File: config.mk
export PLATFORM = asap7
export DESIGN_NAME = spi_frame_master
export DESIGN_NICKNAME = d
export VERILOG_FILES = /design/src/rtl/spi_pkg.sv /design/src/rtl/spi_phase_timer.sv /design/src/rtl/spi_frame_master.sv
export SDC_FILE = /design/constraint.sdc
export NUM_CORES = 1
export LEC_CHECK = 0
export ABC_AREA = 0
export ABC_CLOCK_PERIOD_IN_PS = 345
export BUFFER_PORTS_ARGS = -buffer_cell BUFx2_ASAP7_75t_R
export CORE_ASPECT_RATIO = 1.4
export CORE_MARGIN = 1.2
export CORE_UTILIZATION = 55
export CORNER = TC
export CTS_BUF_LIST = BUFx4_ASAP7_75t_R
export CTS_CLUSTER_SIZE = 20
export DETAILED_ROUTE_END_ITERATION = 10
export GPL_TIMING_DRIVEN = 0
export PLACE_DENSITY = 0.87
export SYNTH_ARGS = -nofsm -noshare
export SYNTH_HDL_FRONTEND = slang
export SYNTH_SLANG_ARGS = --single-unit
export TNS_END_PERCENT = 50
File: constraint.sdc
# times in ps, capacitances in fF
create_clock -name clk -period 345 [get_ports clk]
set_input_delay 51.75 -clock clk [delete_from_list [all_inputs] [get_ports clk]]
set_output_delay 51.75 -clock clk [all_outputs]
set_load 5 [all_outputs]
File: src/rtl/spi_pkg.sv
// Shared SPI definitions: frame width and the master FSM state encoding,
// also used by spi_slave benches.
package spi_pkg;

  localparam int SPI_FRAME_W = 48;

  typedef enum logic [1:0] {
    IDLE     = 2'd0,
    SHIFT_LO = 2'd1,
    SHIFT_HI = 2'd2,
    FINISH   = 2'd3
  } spi_state_e;

  function automatic logic is_shift_state(input spi_state_e s);
    return (s == SHIFT_LO) || (s == SHIFT_HI);
  endfunction

endpackage

File: src/rtl/spi_phase_timer.sv
// Half-period timer: pulses tick_o on the last cycle of each HALF_DIV-long
// phase while run_i is high, and holds at zero otherwise.
module spi_phase_timer #(
  parameter int HALF_DIV = 2
) (
  input  logic clk,
  input  logic rst_n,
  input  logic run_i,
  output logic tick_o
);

  localparam int              PH_W    = $clog2(HALF_DIV + 1);
  localparam logic [PH_W-1:0] PH_LAST = PH_W'(HALF_DIV - 1);

  logic [PH_W-1:0] cnt_q, cnt_d;

  // Phase counter next state; restarts from zero at every phase boundary.
  always_comb begin
    tick_o = 1'b0;
    cnt_d  = '0;
    if (run_i) begin
      if (cnt_q == PH_LAST) begin
        tick_o = 1'b1;
        cnt_d  = '0;
      end else begin
        cnt_d = cnt_q + PH_W'(1);
      end
    end else begin
      cnt_d = '0;
    end
  end

  // Phase counter register.
  always_ff @(posedge clk or negedge rst_n) begin
    if (!rst_n) begin
      cnt_q <= '0;
    end else begin
      cnt_q <= cnt_d;
    end
  end

endmodule

File: src/rtl/spi_frame_master.sv
// SPI frame master: shifts one FRAME_W-bit frame MSB first to an spi_slave,
// mode-0 style (data changes with clock low, slave samples on rising edge).
module spi_frame_master
  import spi_pkg::*;
#(
  parameter int FRAME_W  = SPI_FRAME_W,
  parameter int HALF_DIV = 2
) (
  input  logic               clk,
  input  logic               rst_n,
  input  logic               tx_valid,
  output logic               tx_ready,
  input  logic [FRAME_W-1:0] tx_data,
  input  logic               abort,
  output logic               master_clk,
  output logic               master_chip_select,
  output logic               master_data,
  output logic               busy,
  output logic               done
);

  localparam int               CNT_W    = $clog2(FRAME_W);
  localparam logic [CNT_W-1:0] LAST_BIT = CNT_W'(FRAME_W - 1);

  spi_state_e         state_q, state_d;
  logic [FRAME_W-1:0] shift_q, shift_d;
  logic [CNT_W-1:0]   bit_cnt_q, bit_cnt_d;
  logic               mclk_q, mclk_d;
  logic               cs_q, cs_d;
  logic               data_q, data_d;
  logic               busy_q, busy_d;
  logic               done_q, done_d;
  logic               ready_q, ready_d;
  logic               phase_tick;

  spi_phase_timer #(
    .HALF_DIV (HALF_DIV)
  ) u_phase_timer (
    .clk    (clk),
    .rst_n  (rst_n),
    .run_i  (is_shift_state(state_q)),
    .tick_o (phase_tick)
  );

  // Next-state logic; outputs are decoded from the next state so the
  // registered outputs line up with the state they describe.
  always_comb begin
    state_d   = state_q;
    shift_d   = shift_q;
    bit_cnt_d = bit_cnt_q;
    case (state_q)
      IDLE: begin
        if (tx_valid && ready_q) begin
          shift_d   = tx_data;
          bit_cnt_d = '0;
          state_d   = SHIFT_LO;
        end else begin
          state_d = IDLE;
        end
      end
      SHIFT_LO: begin
        if (abort) begin
          state_d = IDLE;
        end else if (phase_tick) begin
          state_d = SHIFT_HI;
        end else begin
          state_d = SHIFT_LO;
        end
      end
      SHIFT_HI: begin
        if (abort) begin
          state_d = IDLE;
        end else if (phase_tick) begin
          if (bit_cnt_q == LAST_BIT) begin
            state_d = FINISH;
          end else begin
            shift_d   = {shift_q[FRAME_W-2:0], 1'b0};
            bit_cnt_d = bit_cnt_q + CNT_W'(1);
            state_d   = SHIFT_LO;
          end
        end else begin
          state_d = SHIFT_HI;
        end
      end
      FINISH:  state_d = IDLE;
      default: state_d = IDLE;
    endcase

    cs_d    = is_shift_state(state_d);
    mclk_d  = (state_d == SHIFT_HI);
    data_d  = cs_d ? shift_d[FRAME_W-1] : 1'b0;
    busy_d  = (state_d != IDLE);
    done_d  = (state_d == FINISH);
    ready_d = (state_d == IDLE);
  end

  // State, datapath and output registers.
  always_ff @(posedge clk or negedge rst_n) begin
    if (!rst_n) begin
      state_q   <= IDLE;
      shift_q   <= '0;
      bit_cnt_q <= '0;
      mclk_q    <= 1'b0;
      cs_q      <= 1'b0;
      data_q    <= 1'b0;
      busy_q    <= 1'b0;
      done_q    <= 1'b0;
      ready_q   <= 1'b0;
    end else begin
      state_q   <= state_d;
      shift_q   <= shift_d;
      bit_cnt_q <= bit_cnt_d;
      mclk_q    <= mclk_d;
      cs_q      <= cs_d;
      data_q    <= data_d;
      busy_q    <= busy_d;
      done_q    <= done_d;
      ready_q   <= ready_d;
    end
  end

  assign tx_ready           = ready_q;
  assign master_clk         = mclk_q;
  assign master_chip_select = cs_q;
  assign master_data        = data_q;
  assign busy               = busy_q;
  assign done               = done_q;

endmodule
==> results of run 1 <==
[flip-flops by register name, summed over array words and instances, names as in the netlist, 2 cells and up]
name	flops
shift_q	48
bit_cnt_q	6
state_q	2
u_phase_timer.cnt_q	2
[area by class of cell]
cell class              count  area share
well taps                  82      0.0395
inverters                  63      0.0455
tie cells                  64      0.0463
flip-flops and latches     64       0.401
repair buffers             58      0.0701
clock buffers              11      0.0185
clock inverters             3     0.00289
multi-input cells         193       0.334
plain buffers              29      0.0419
[metrics by stage]
stage                     setup WS [ps]  hold slack, ps
after floorplan                    37.7            30.6
after global placement             12.6            69.5
after detailed placement           9.64            70.4
after CTS                          3.45            9.73
after global routing               8.69            7.45
final                              18.2            10.8
[what timing repair did]
action | CTS | global route
resized for setup | 0 | 0
hold buffers | 0 | 0
setup buffers | 0 | 1
endpoints found under the setup margin | 0 | 41
[synthesized netlist by cell type]
cell         instances  area, um^2
BUFx2               20        1.46
BUFx3                4       0.350
AND4x1               4       0.408
AOI21x1              2       0.233
OR2x2                3       0.262
XOR2x2               1       0.160
AO21x1               1      0.0875
AND3x2               1       0.102
AO32x1              46        5.37
OA31x2               1       0.219
BUFx6f               5       0.729
AO22x1               1       0.131
OAI21x1              4       0.467
NOR2x1               4       0.350
AND3x1               6       0.525
OA21x2              49        5.00
OA211x2              5       0.583
NAND2x1             48        4.20
OR4x1                4       0.408
DFFASRHQNx1         64        24.3
AO211x2              1       0.233
AO31x2               1       0.233
INVx1               63        2.76
OR3x1                4       0.350
AND5x1               2       0.233
NOR3x1               1       0.160
AOI211x1             2       0.350
TIEHIx1              1      0.0437
AND2x2               2       0.175
[cells by family after synthesis]
group | share of synthesized area
xor+xnor | 0.00322
other cells | 0.000878
buf+inv | 0.106
flops | 0.487
compound gates | 0.259
simple gates | 0.144
[power groups by stage]
stage          registers [mW]  clock network, mW  logic (mW)
4_1_cts                 0.435              0.133       0.513
2_1_floorplan           0.431                  0       0.446
6_report                0.435              0.132       0.517
3_5_place_dp            0.441                  0       0.510
5_1_grt                 0.441              0.140       0.541
3_3_place_gp            0.438                  0       0.504
[worst paths after layout]
path                            start     endpoint  slack [ps]  depth (start not counted)
hold / removal             tx_data[0]   shift_q[0]          11                          2
max in group asynchronous       rst_n  shift_q[47]         240                          1
setup / recovery           state_q[1]   shift_q[2]          18                          7
hold reg to reg            shift_q[0]   shift_q[0]          70                          2
min in group asynchronous       rst_n  shift_q[25]          44                          1
setup reg to reg           state_q[1]   shift_q[2]          18                          7
[metal layers]
| metal | vias up | part of all wire | wire length (um) | GRT usage |
|---|---|---|---|---|
| M3 | 271 | 0.51 | 506 | 0.178 |
| M7 | - | 0 | 0 | 0 |
| M5 | 0 | 0.049 | 48 | 0.0352 |
| M1 | 1408 | - | - | - |
| M2 | 2048 | 0.34 | 337 | 0.182 |
| M4 | 44 | 0.094 | 93 | 0.0238 |
| M6 | 0 | 0 | 0 | 0 |
[worst max-delay path, stage by stage, from the launching register on]
cell and delay, ps:
DFFASRHQNx1 70, INVx1 31, OR4x1 63, AO211x2 32, BUFx2 31, BUFx3 37, NAND2x1 17, OA21x2 23
==> flow_metrics.tcl, run 1 <==
set metrics [dict create \
    core_area_um2 88.5 \
    syn_area_per_cell_um2 0.142 \
    ant_nets 0 \
    finClkSkew_ps 3.66 \
    relSlewSlack 0.0922 \
    drt_iter0_drc 111 \
    wl_per_cell_um 1.74 \
    syn_area_um2 49.8 \
    final_hold_viol_count 0 \
    mostFrequentLayoutCell "BUFx2" \
    worst_setup_path_end_kind "flop" \
    internal-power_uw 683 \
    grt_pass1_vias 3600 \
    fp-row-count 41 \
    initial_core_util 0.563 \
    clkPwrFrac 0.122 \
    cts_tree "built" \
    dpl.cell_count 552 \
    die_area_um2 143 \
    port_buffers 57 \
    die_y_um 13.7 \
    syn_inst 350 \
    finish.utilization 0.684 \
    diodes 0 \
    design_area_um2 60.5 \
    max_clock_freq_mhz 3060 \
    hp-class "input port to flop" \
    dpl_cell_area_um2 59.1 \
    insertion_delay_ps 61 \
    finalNetCount 534 \
    p_total_mw 1.08 \
    synth.distinct_cells 29 \
    gp_congestion 0.575 \
    vias_per_cell 6.65 \
    ys_seq_elements 64 \
    status "finished clean" \
    path_max_fanout 10 \
    drv_cap 0 \
    multiInputGateArea_um2 20.2 \
    grt_pass1_wl_mm 1.59 \
    cp.required_ps 389 \
    p_leak_nw 38.1 \
    dr.pass1.iters 4 \
    drcViolationCount 0 \
    grt_max_degree 65 \
    power_frac_comb 0.477 \
    p_sw_frac 0.370 \
    vias 3771 \
    fin_crit_sh 0.947 \
    grt_use_total 0.0853 \
    slew_viol_final 0 \
    power_frac_seq 0.401 \
    ys_warn_count 1 \
    seq_area_frac_synth 0.487 \
    ir_drop_mv 6.14 \
    critPathArrivalTime_ps 371 \
    clock_path_buffers 2 \
    register_area_um2 24.3 \
    max_slew.worst_pin.slew_ps 291 \
    stdcell_count 567 \
    rsz0062_at_grt "no" \
    die_w_um 10.4 \
    root_buffer "BUFx4" \
    cp-start-kind "flop" \
    routed_wl_um 986 \
    cts_buffers 9 \
    final-setup-viol-count 0 \
    nFillCells 459 \
    final_cell_mix "BUFx2, DFFASRHQNx1, TIEHIx1" \
    tns_ps 0 \
    cts_num_sinks 64 \
    grt_overflow 0 \
    cts.htree.levels 3 \
    num_io_pins 58 \
    power_switching_uw 401 \
    synthToLayoutAreaGrowth_pct 21.4 \
    powerDensity_nw_per_um2 17900 \
    dp_hpwl_um 709 \
    drive_gt1_frac 0.340 \
    worstSetupPathType "flop to flop" \
    min_period_ps 327 \
    clk_pin_slew_ps 20 \
]
No activity file was read; power rests on OpenSTA's default activity.
==> run 2, diff against run 1 <==
CORE_ASPECT_RATIO = unset   (was 1.4)
CTS_BUF_LIST = unset   (was BUFx4_ASAP7_75t_R)
SKIP_LAST_GASP = 1   (was unset)
==> flow_metrics.tcl, run 2 (synthesized netlist as in run 1, its figures left out) <==
set metrics [dict create \
    clkPwrFrac 0.143 \
    cp-start-kind "flop" \
    cts_resized 0 \
    gp_congestion 0.530 \
    dpl.cell_count 538 \
    rsz0062_at_grt "no" \
    finalNetCount 535 \
    fp-row-count 34 \
    insertion_delay_ps 64 \
    m4WireLength_um 97 \
    slowest_stage "DFFASRHQNx1" \
    powerDensity_nw_per_um2 18300 \
    power_switching_uw 411 \
    top_regs "shift_q x48, bit_cnt_q x6" \
    cts_buffers 9 \
    wl_per_cell_um 1.79 \
    routed_wl_um 995 \
    clock_path_buffers 2 \
    num_io_pins 58 \
    tns_ps 0 \
    crit_family "buffers and inverters" \
    die_w_um 11.9 \
    cp_num_cells 7 \
    multiInputGateArea_um2 20.2 \
    rr_worst_depth 7 \
    ir_drop_mv 5.00 \
    maxUsedRoutingLayer "M5" \
    max_slew.worst_pin.slew_ps 287 \
    dr.pass1.iters 4 \
    power_frac_seq 0.390 \
    initial_core_util 0.574 \
    die_area_um2 142 \
    mostFrequentLayoutCell "BUFx2" \
    grt_max_degree 65 \
    min_period_ps 323 \
    largest_reg_flops 48 \
    status "finished clean" \
    internal-power_uw 699 \
    p_sw_frac 0.370 \
    grt_pass1_vias 3703 \
    grt_use_total 0.0885 \
    diodes 0 \
    vias 3786 \
    synthToLayoutAreaGrowth_pct 21.6 \
    max_clock_freq_mhz 3090 \
    vias_per_cell 6.81 \
    path_cells "INVx1 -> OR4x1 -> AO211x2 -> BUFx2 -> BUFx3 -> NAND2x1 -> OA21x2" \
    worstSetupPathType "flop to flop" \
    drt_iter0_drc 139 \
    fin_crit_sh 0.938 \
    worstHoldPathCells 2 \
    final-setup-viol-count 0 \
    cts_tree "built" \
    drcViolationCount 0 \
    cp.required_ps 393 \
    register_area_um2 24.3 \
    grt_overflow 0 \
    critPathArrivalTime_ps 371 \
    setup_slack_ps 21.5 \
    path_max_fanout 10 \
    final_cell_mix "BUFx2, DFFASRHQNx1, TIEHIx1" \
    wirelength_m2_um 352 \
    root_buffer "BUFx2" \
    finClkSkew_ps 5.92 \
    ant_nets 0 \
    crit_buf_inv 3 \
    worst_setup_path_end_kind "flop" \
    slew_viol_final 0 \
    grt_pass1_wl_mm 1.63 \
    dp_hpwl_um 698 \
    dr_wl_m3_um 496 \
    cpPeakStageDelay_ps 70 \
    stdcell_count 556 \
    final_hold_viol_count 0 \
    drv_cap 0 \
    core_area_um2 86.8 \
    relSlewSlack 0.102 \
    p_total_mw 1.11 \
    clk_pin_slew_ps 34 \
    die_y_um 11.9 \
    hp-class "input port to flop" \
    cts_num_sinks 64 \
    cts.htree.levels 3 \
    p_leak_nw 38.9 \
    place_ws_ps 9.52 \
    nFillCells 460 \
    power_frac_comb 0.467 \
    drive_gt1_frac 0.344 \
    top_register "shift_q" \
    port_buffers 57 \
]
==> run 2: timing repair <==
item | CTS | global route
hold buffers | 0 | 0
setup buffers | 0 | 2
setup endpoints to repair | 0 | 41
==> run 2: worst paths after layout <==
kind                        startpoint          end  slack [ps]
max in group asynchronous        rst_n  shift_q[38]         244
min in group asynchronous        rst_n   shift_q[7]          42
hold reg to reg            shift_q[17]  shift_q[17]          68
setup / recovery            state_q[1]  shift_q[26]          22
hold / removal              tx_data[0]   shift_q[0]           4
setup reg to reg            state_q[1]  shift_q[26]          22
==> run 2: area by class of cell <==
cell class	count	area share
clock buffer	13	0.0238
timing repair buffer	59	0.0715
inverter	63	0.0455
clock inverter	3	0.00385
buffer	29	0.0419
multi-input combinational	193	0.334
tap	68	0.0327
tie	64	0.0462
sequential	64	0.400
==> run 2: layer usage <==
layer | GRT usage | vias to the layer above
M1 | - | 1412
M2 | 0.194 | 2045
M3 | 0.183 | 283
M4 | 0.0219 | 46
M5 | 0.0339 | 0
M6 | 0 | 0
M7 | 0 | -
==> run 2: metrics by stage <==
| step | utilization | hold WS [ps] | cell area, um^2 |
|---|---|---|---|
| finish | 0.698 | 3.93 | 60.6 |
| global route | 0.698 | 0.942 | 60.6 |
| CTS | 0.696 | 4.08 | 60.4 |
| detailed placement | 0.677 | 70.2 | 58.7 |
| global placement | 0.677 | 70.0 | 58.7 |
| floorplan | - | 30.6 | 52.6 |
==> run 2: power groups by stage <==
| stage | sequential (mW) | combinational [mW] | clock (mW) |
|---|---|---|---|
| floorplan | 0.431 | 0.446 | 0 |
| global placement | 0.437 | 0.504 | 0 |
| detailed placement | 0.439 | 0.511 | 0 |
| CTS | 0.433 | 0.514 | 0.159 |
| global route | 0.438 | 0.545 | 0.165 |
| finish | 0.432 | 0.519 | 0.159 |
==> run 3, diff against run 2 <==
CELL_PAD_IN_SITES_DETAIL_PLACEMENT = 1   (was unset)
CELL_PAD_IN_SITES_GLOBAL_PLACEMENT = 2   (was unset)
CORE_UTILIZATION = 38   (was 55)
PLACE_DENSITY = 0.85   (was 0.87)
==> flow_metrics.tcl, run 3 (synthesized netlist as in run 1, its figures left out) <==
set metrics [dict create \
    hold_buffers 0 \
    cts_buffers 9 \
    worst_setup_path_end_kind "flop" \
    p_leak_nw 39.2 \
    root_buffer "BUFx4" \
    port_buffers 57 \
    p_total_mw 1.14 \
    m4WireLength_um 79 \
    drcViolationCount 0 \
    path_max_fanout 10 \
    wl_per_cell_um 1.99 \
    nFillCells 878 \
    wirelength_m2_um 461 \
    rsz0062_at_grt "no" \
    ant_nets 0 \
    cp-start-kind "flop" \
    die_area_um2 192 \
    finalNetCount 534 \
    insertion_delay_ps 63 \
    max_slew.worst_pin.slew_ps 291 \
    die_y_um 13.9 \
    top_regs "shift_q x48, bit_cnt_q x6" \
    worstSetupPathType "flop to flop" \
    cts_num_sinks 64 \
    final-setup-viol-count 0 \
    initial_core_util 0.395 \
    num_io_pins 58 \
    grt_pass1_wl_mm 1.82 \
    cts_setup_buffers 1 \
    fin_crit_sh 0.930 \
    grt_use_total 0.0738 \
    cp.required_ps 403 \
    die_w_um 13.9 \
    grt_overflow 0 \
    grt_pass1_vias 3682 \
    critPathArrivalTime_ps 379 \
    ir_drop_mv 4.23 \
    slew_viol_final 0 \
    drt_iter0_drc 78 \
    multiInputGateArea_um2 20.2 \
    largest_reg_flops 48 \
    min_period_ps 321 \
    cts_resized 0 \
    grt_max_degree 65 \
    mostFrequentLayoutCell "BUFx2" \
    tns_ps 0 \
    max_clock_freq_mhz 3120 \
    drive_gt1_frac 0.343 \
    status "finished clean" \
    finClkSkew_ps 4.25 \
    hp-class "input port to flop" \
    synthToLayoutAreaGrowth_pct 22.8 \
    final_cell_mix "BUFx2, DFFASRHQNx1, TIEHIx1" \
    fp-row-count 41 \
    core_area_um2 126 \
    vias_per_cell 6.64 \
    vias 3780 \
    clk_pin_slew_ps 22 \
    cts.htree.levels 3 \
    dr.pass1.iters 4 \
    drv_cap 0 \
    top_register "shift_q" \
    cts_tree "built" \
    dp_hpwl_um 782 \
    routed_wl_mm 1.13 \
    diodes 0 \
    final_hold_viol_count 0 \
    register_area_um2 24.3 \
    gp_congestion 0.529 \
    powerDensity_nw_per_um2 18600 \
    relSlewSlack 0.0915 \
    dr_wl_m3_um 542 \
    clock_path_buffers 2 \
]
[run 3: cell count changes in the layout (fill, tap and decap cells not counted), sizes merged]
cell  before  now
BUF      101  100
[run 3: worst paths after layout]
kind / cells past startpoint / start / endpoint / slack [ps]
setup / recovery: 7 / bit_cnt_q[1] / shift_q[24] / 24
hold / removal: 2 / tx_data[0] / shift_q[0] / 9
setup reg to reg: 7 / bit_cnt_q[1] / shift_q[24] / 24
hold reg to reg: 2 / shift_q[0] / shift_q[0] / 68
max in group asynchronous: 1 / rst_n / shift_q[37] / 242
min in group asynchronous: 1 / rst_n / shift_q[8] / 46
[run 3: metrics by stage]
step                      cell area (um^2)  instances  hold slack (ps)  utilization  worst slack, ps
after global placement                59.1        552             68.5        0.469             4.00
after floorplan                       52.6        413             30.6            -             37.7
after detailed placement              59.1        552             68.9        0.469             3.43
final                                 61.2        569             8.95        0.485             24.2
after global routing                  61.2        569             2.47        0.485             13.9
after CTS                             61.2        569             6.41        0.485             26.2
[run 3: worst max-delay path, cell delays in order, from the launching register on]
cell and delay, ps:
DFFASRHQNx1 80, OR3x1 52, OR4x1 51, AND3x2 27
BUFx6f 22, BUFx6f 22, AO32x1 31, OA21x2 25
[run 3: power breakdown]
part | total [mW] | switching [mW] | internal, mW
Clock | 0.182 | 0.0833 | 0.0984
Sequential | 0.433 | 0.0728 | 0.361
Combinational | 0.521 | 0.258 | 0.263
Total | 1.14 | 0.414 | 0.722
[run 3: routing by layer]
layer | up-vias | track usage | share of wire
M6 | 0 | 0 | 0
M3 | 179 | 0.141 | 0.48
M1 | 1410 | - | -
M7 | - | 0 | 0
M2 | 2146 | 0.170 | 0.41
M4 | 45 | 0.0210 | 0.070
M5 | 0 | 0.0316 | 0.042
[run 3: cell type report]
cell class                 instances  share of cell area
tap                               82              0.0391
tie                               64              0.0458
inverter                          63              0.0450
clock buffer                      13              0.0284
clock inverter                     3             0.00357
timing repair buffer              58              0.0694
sequential                        64               0.397
buffer                            29              0.0415
multi-input combinational        193               0.331
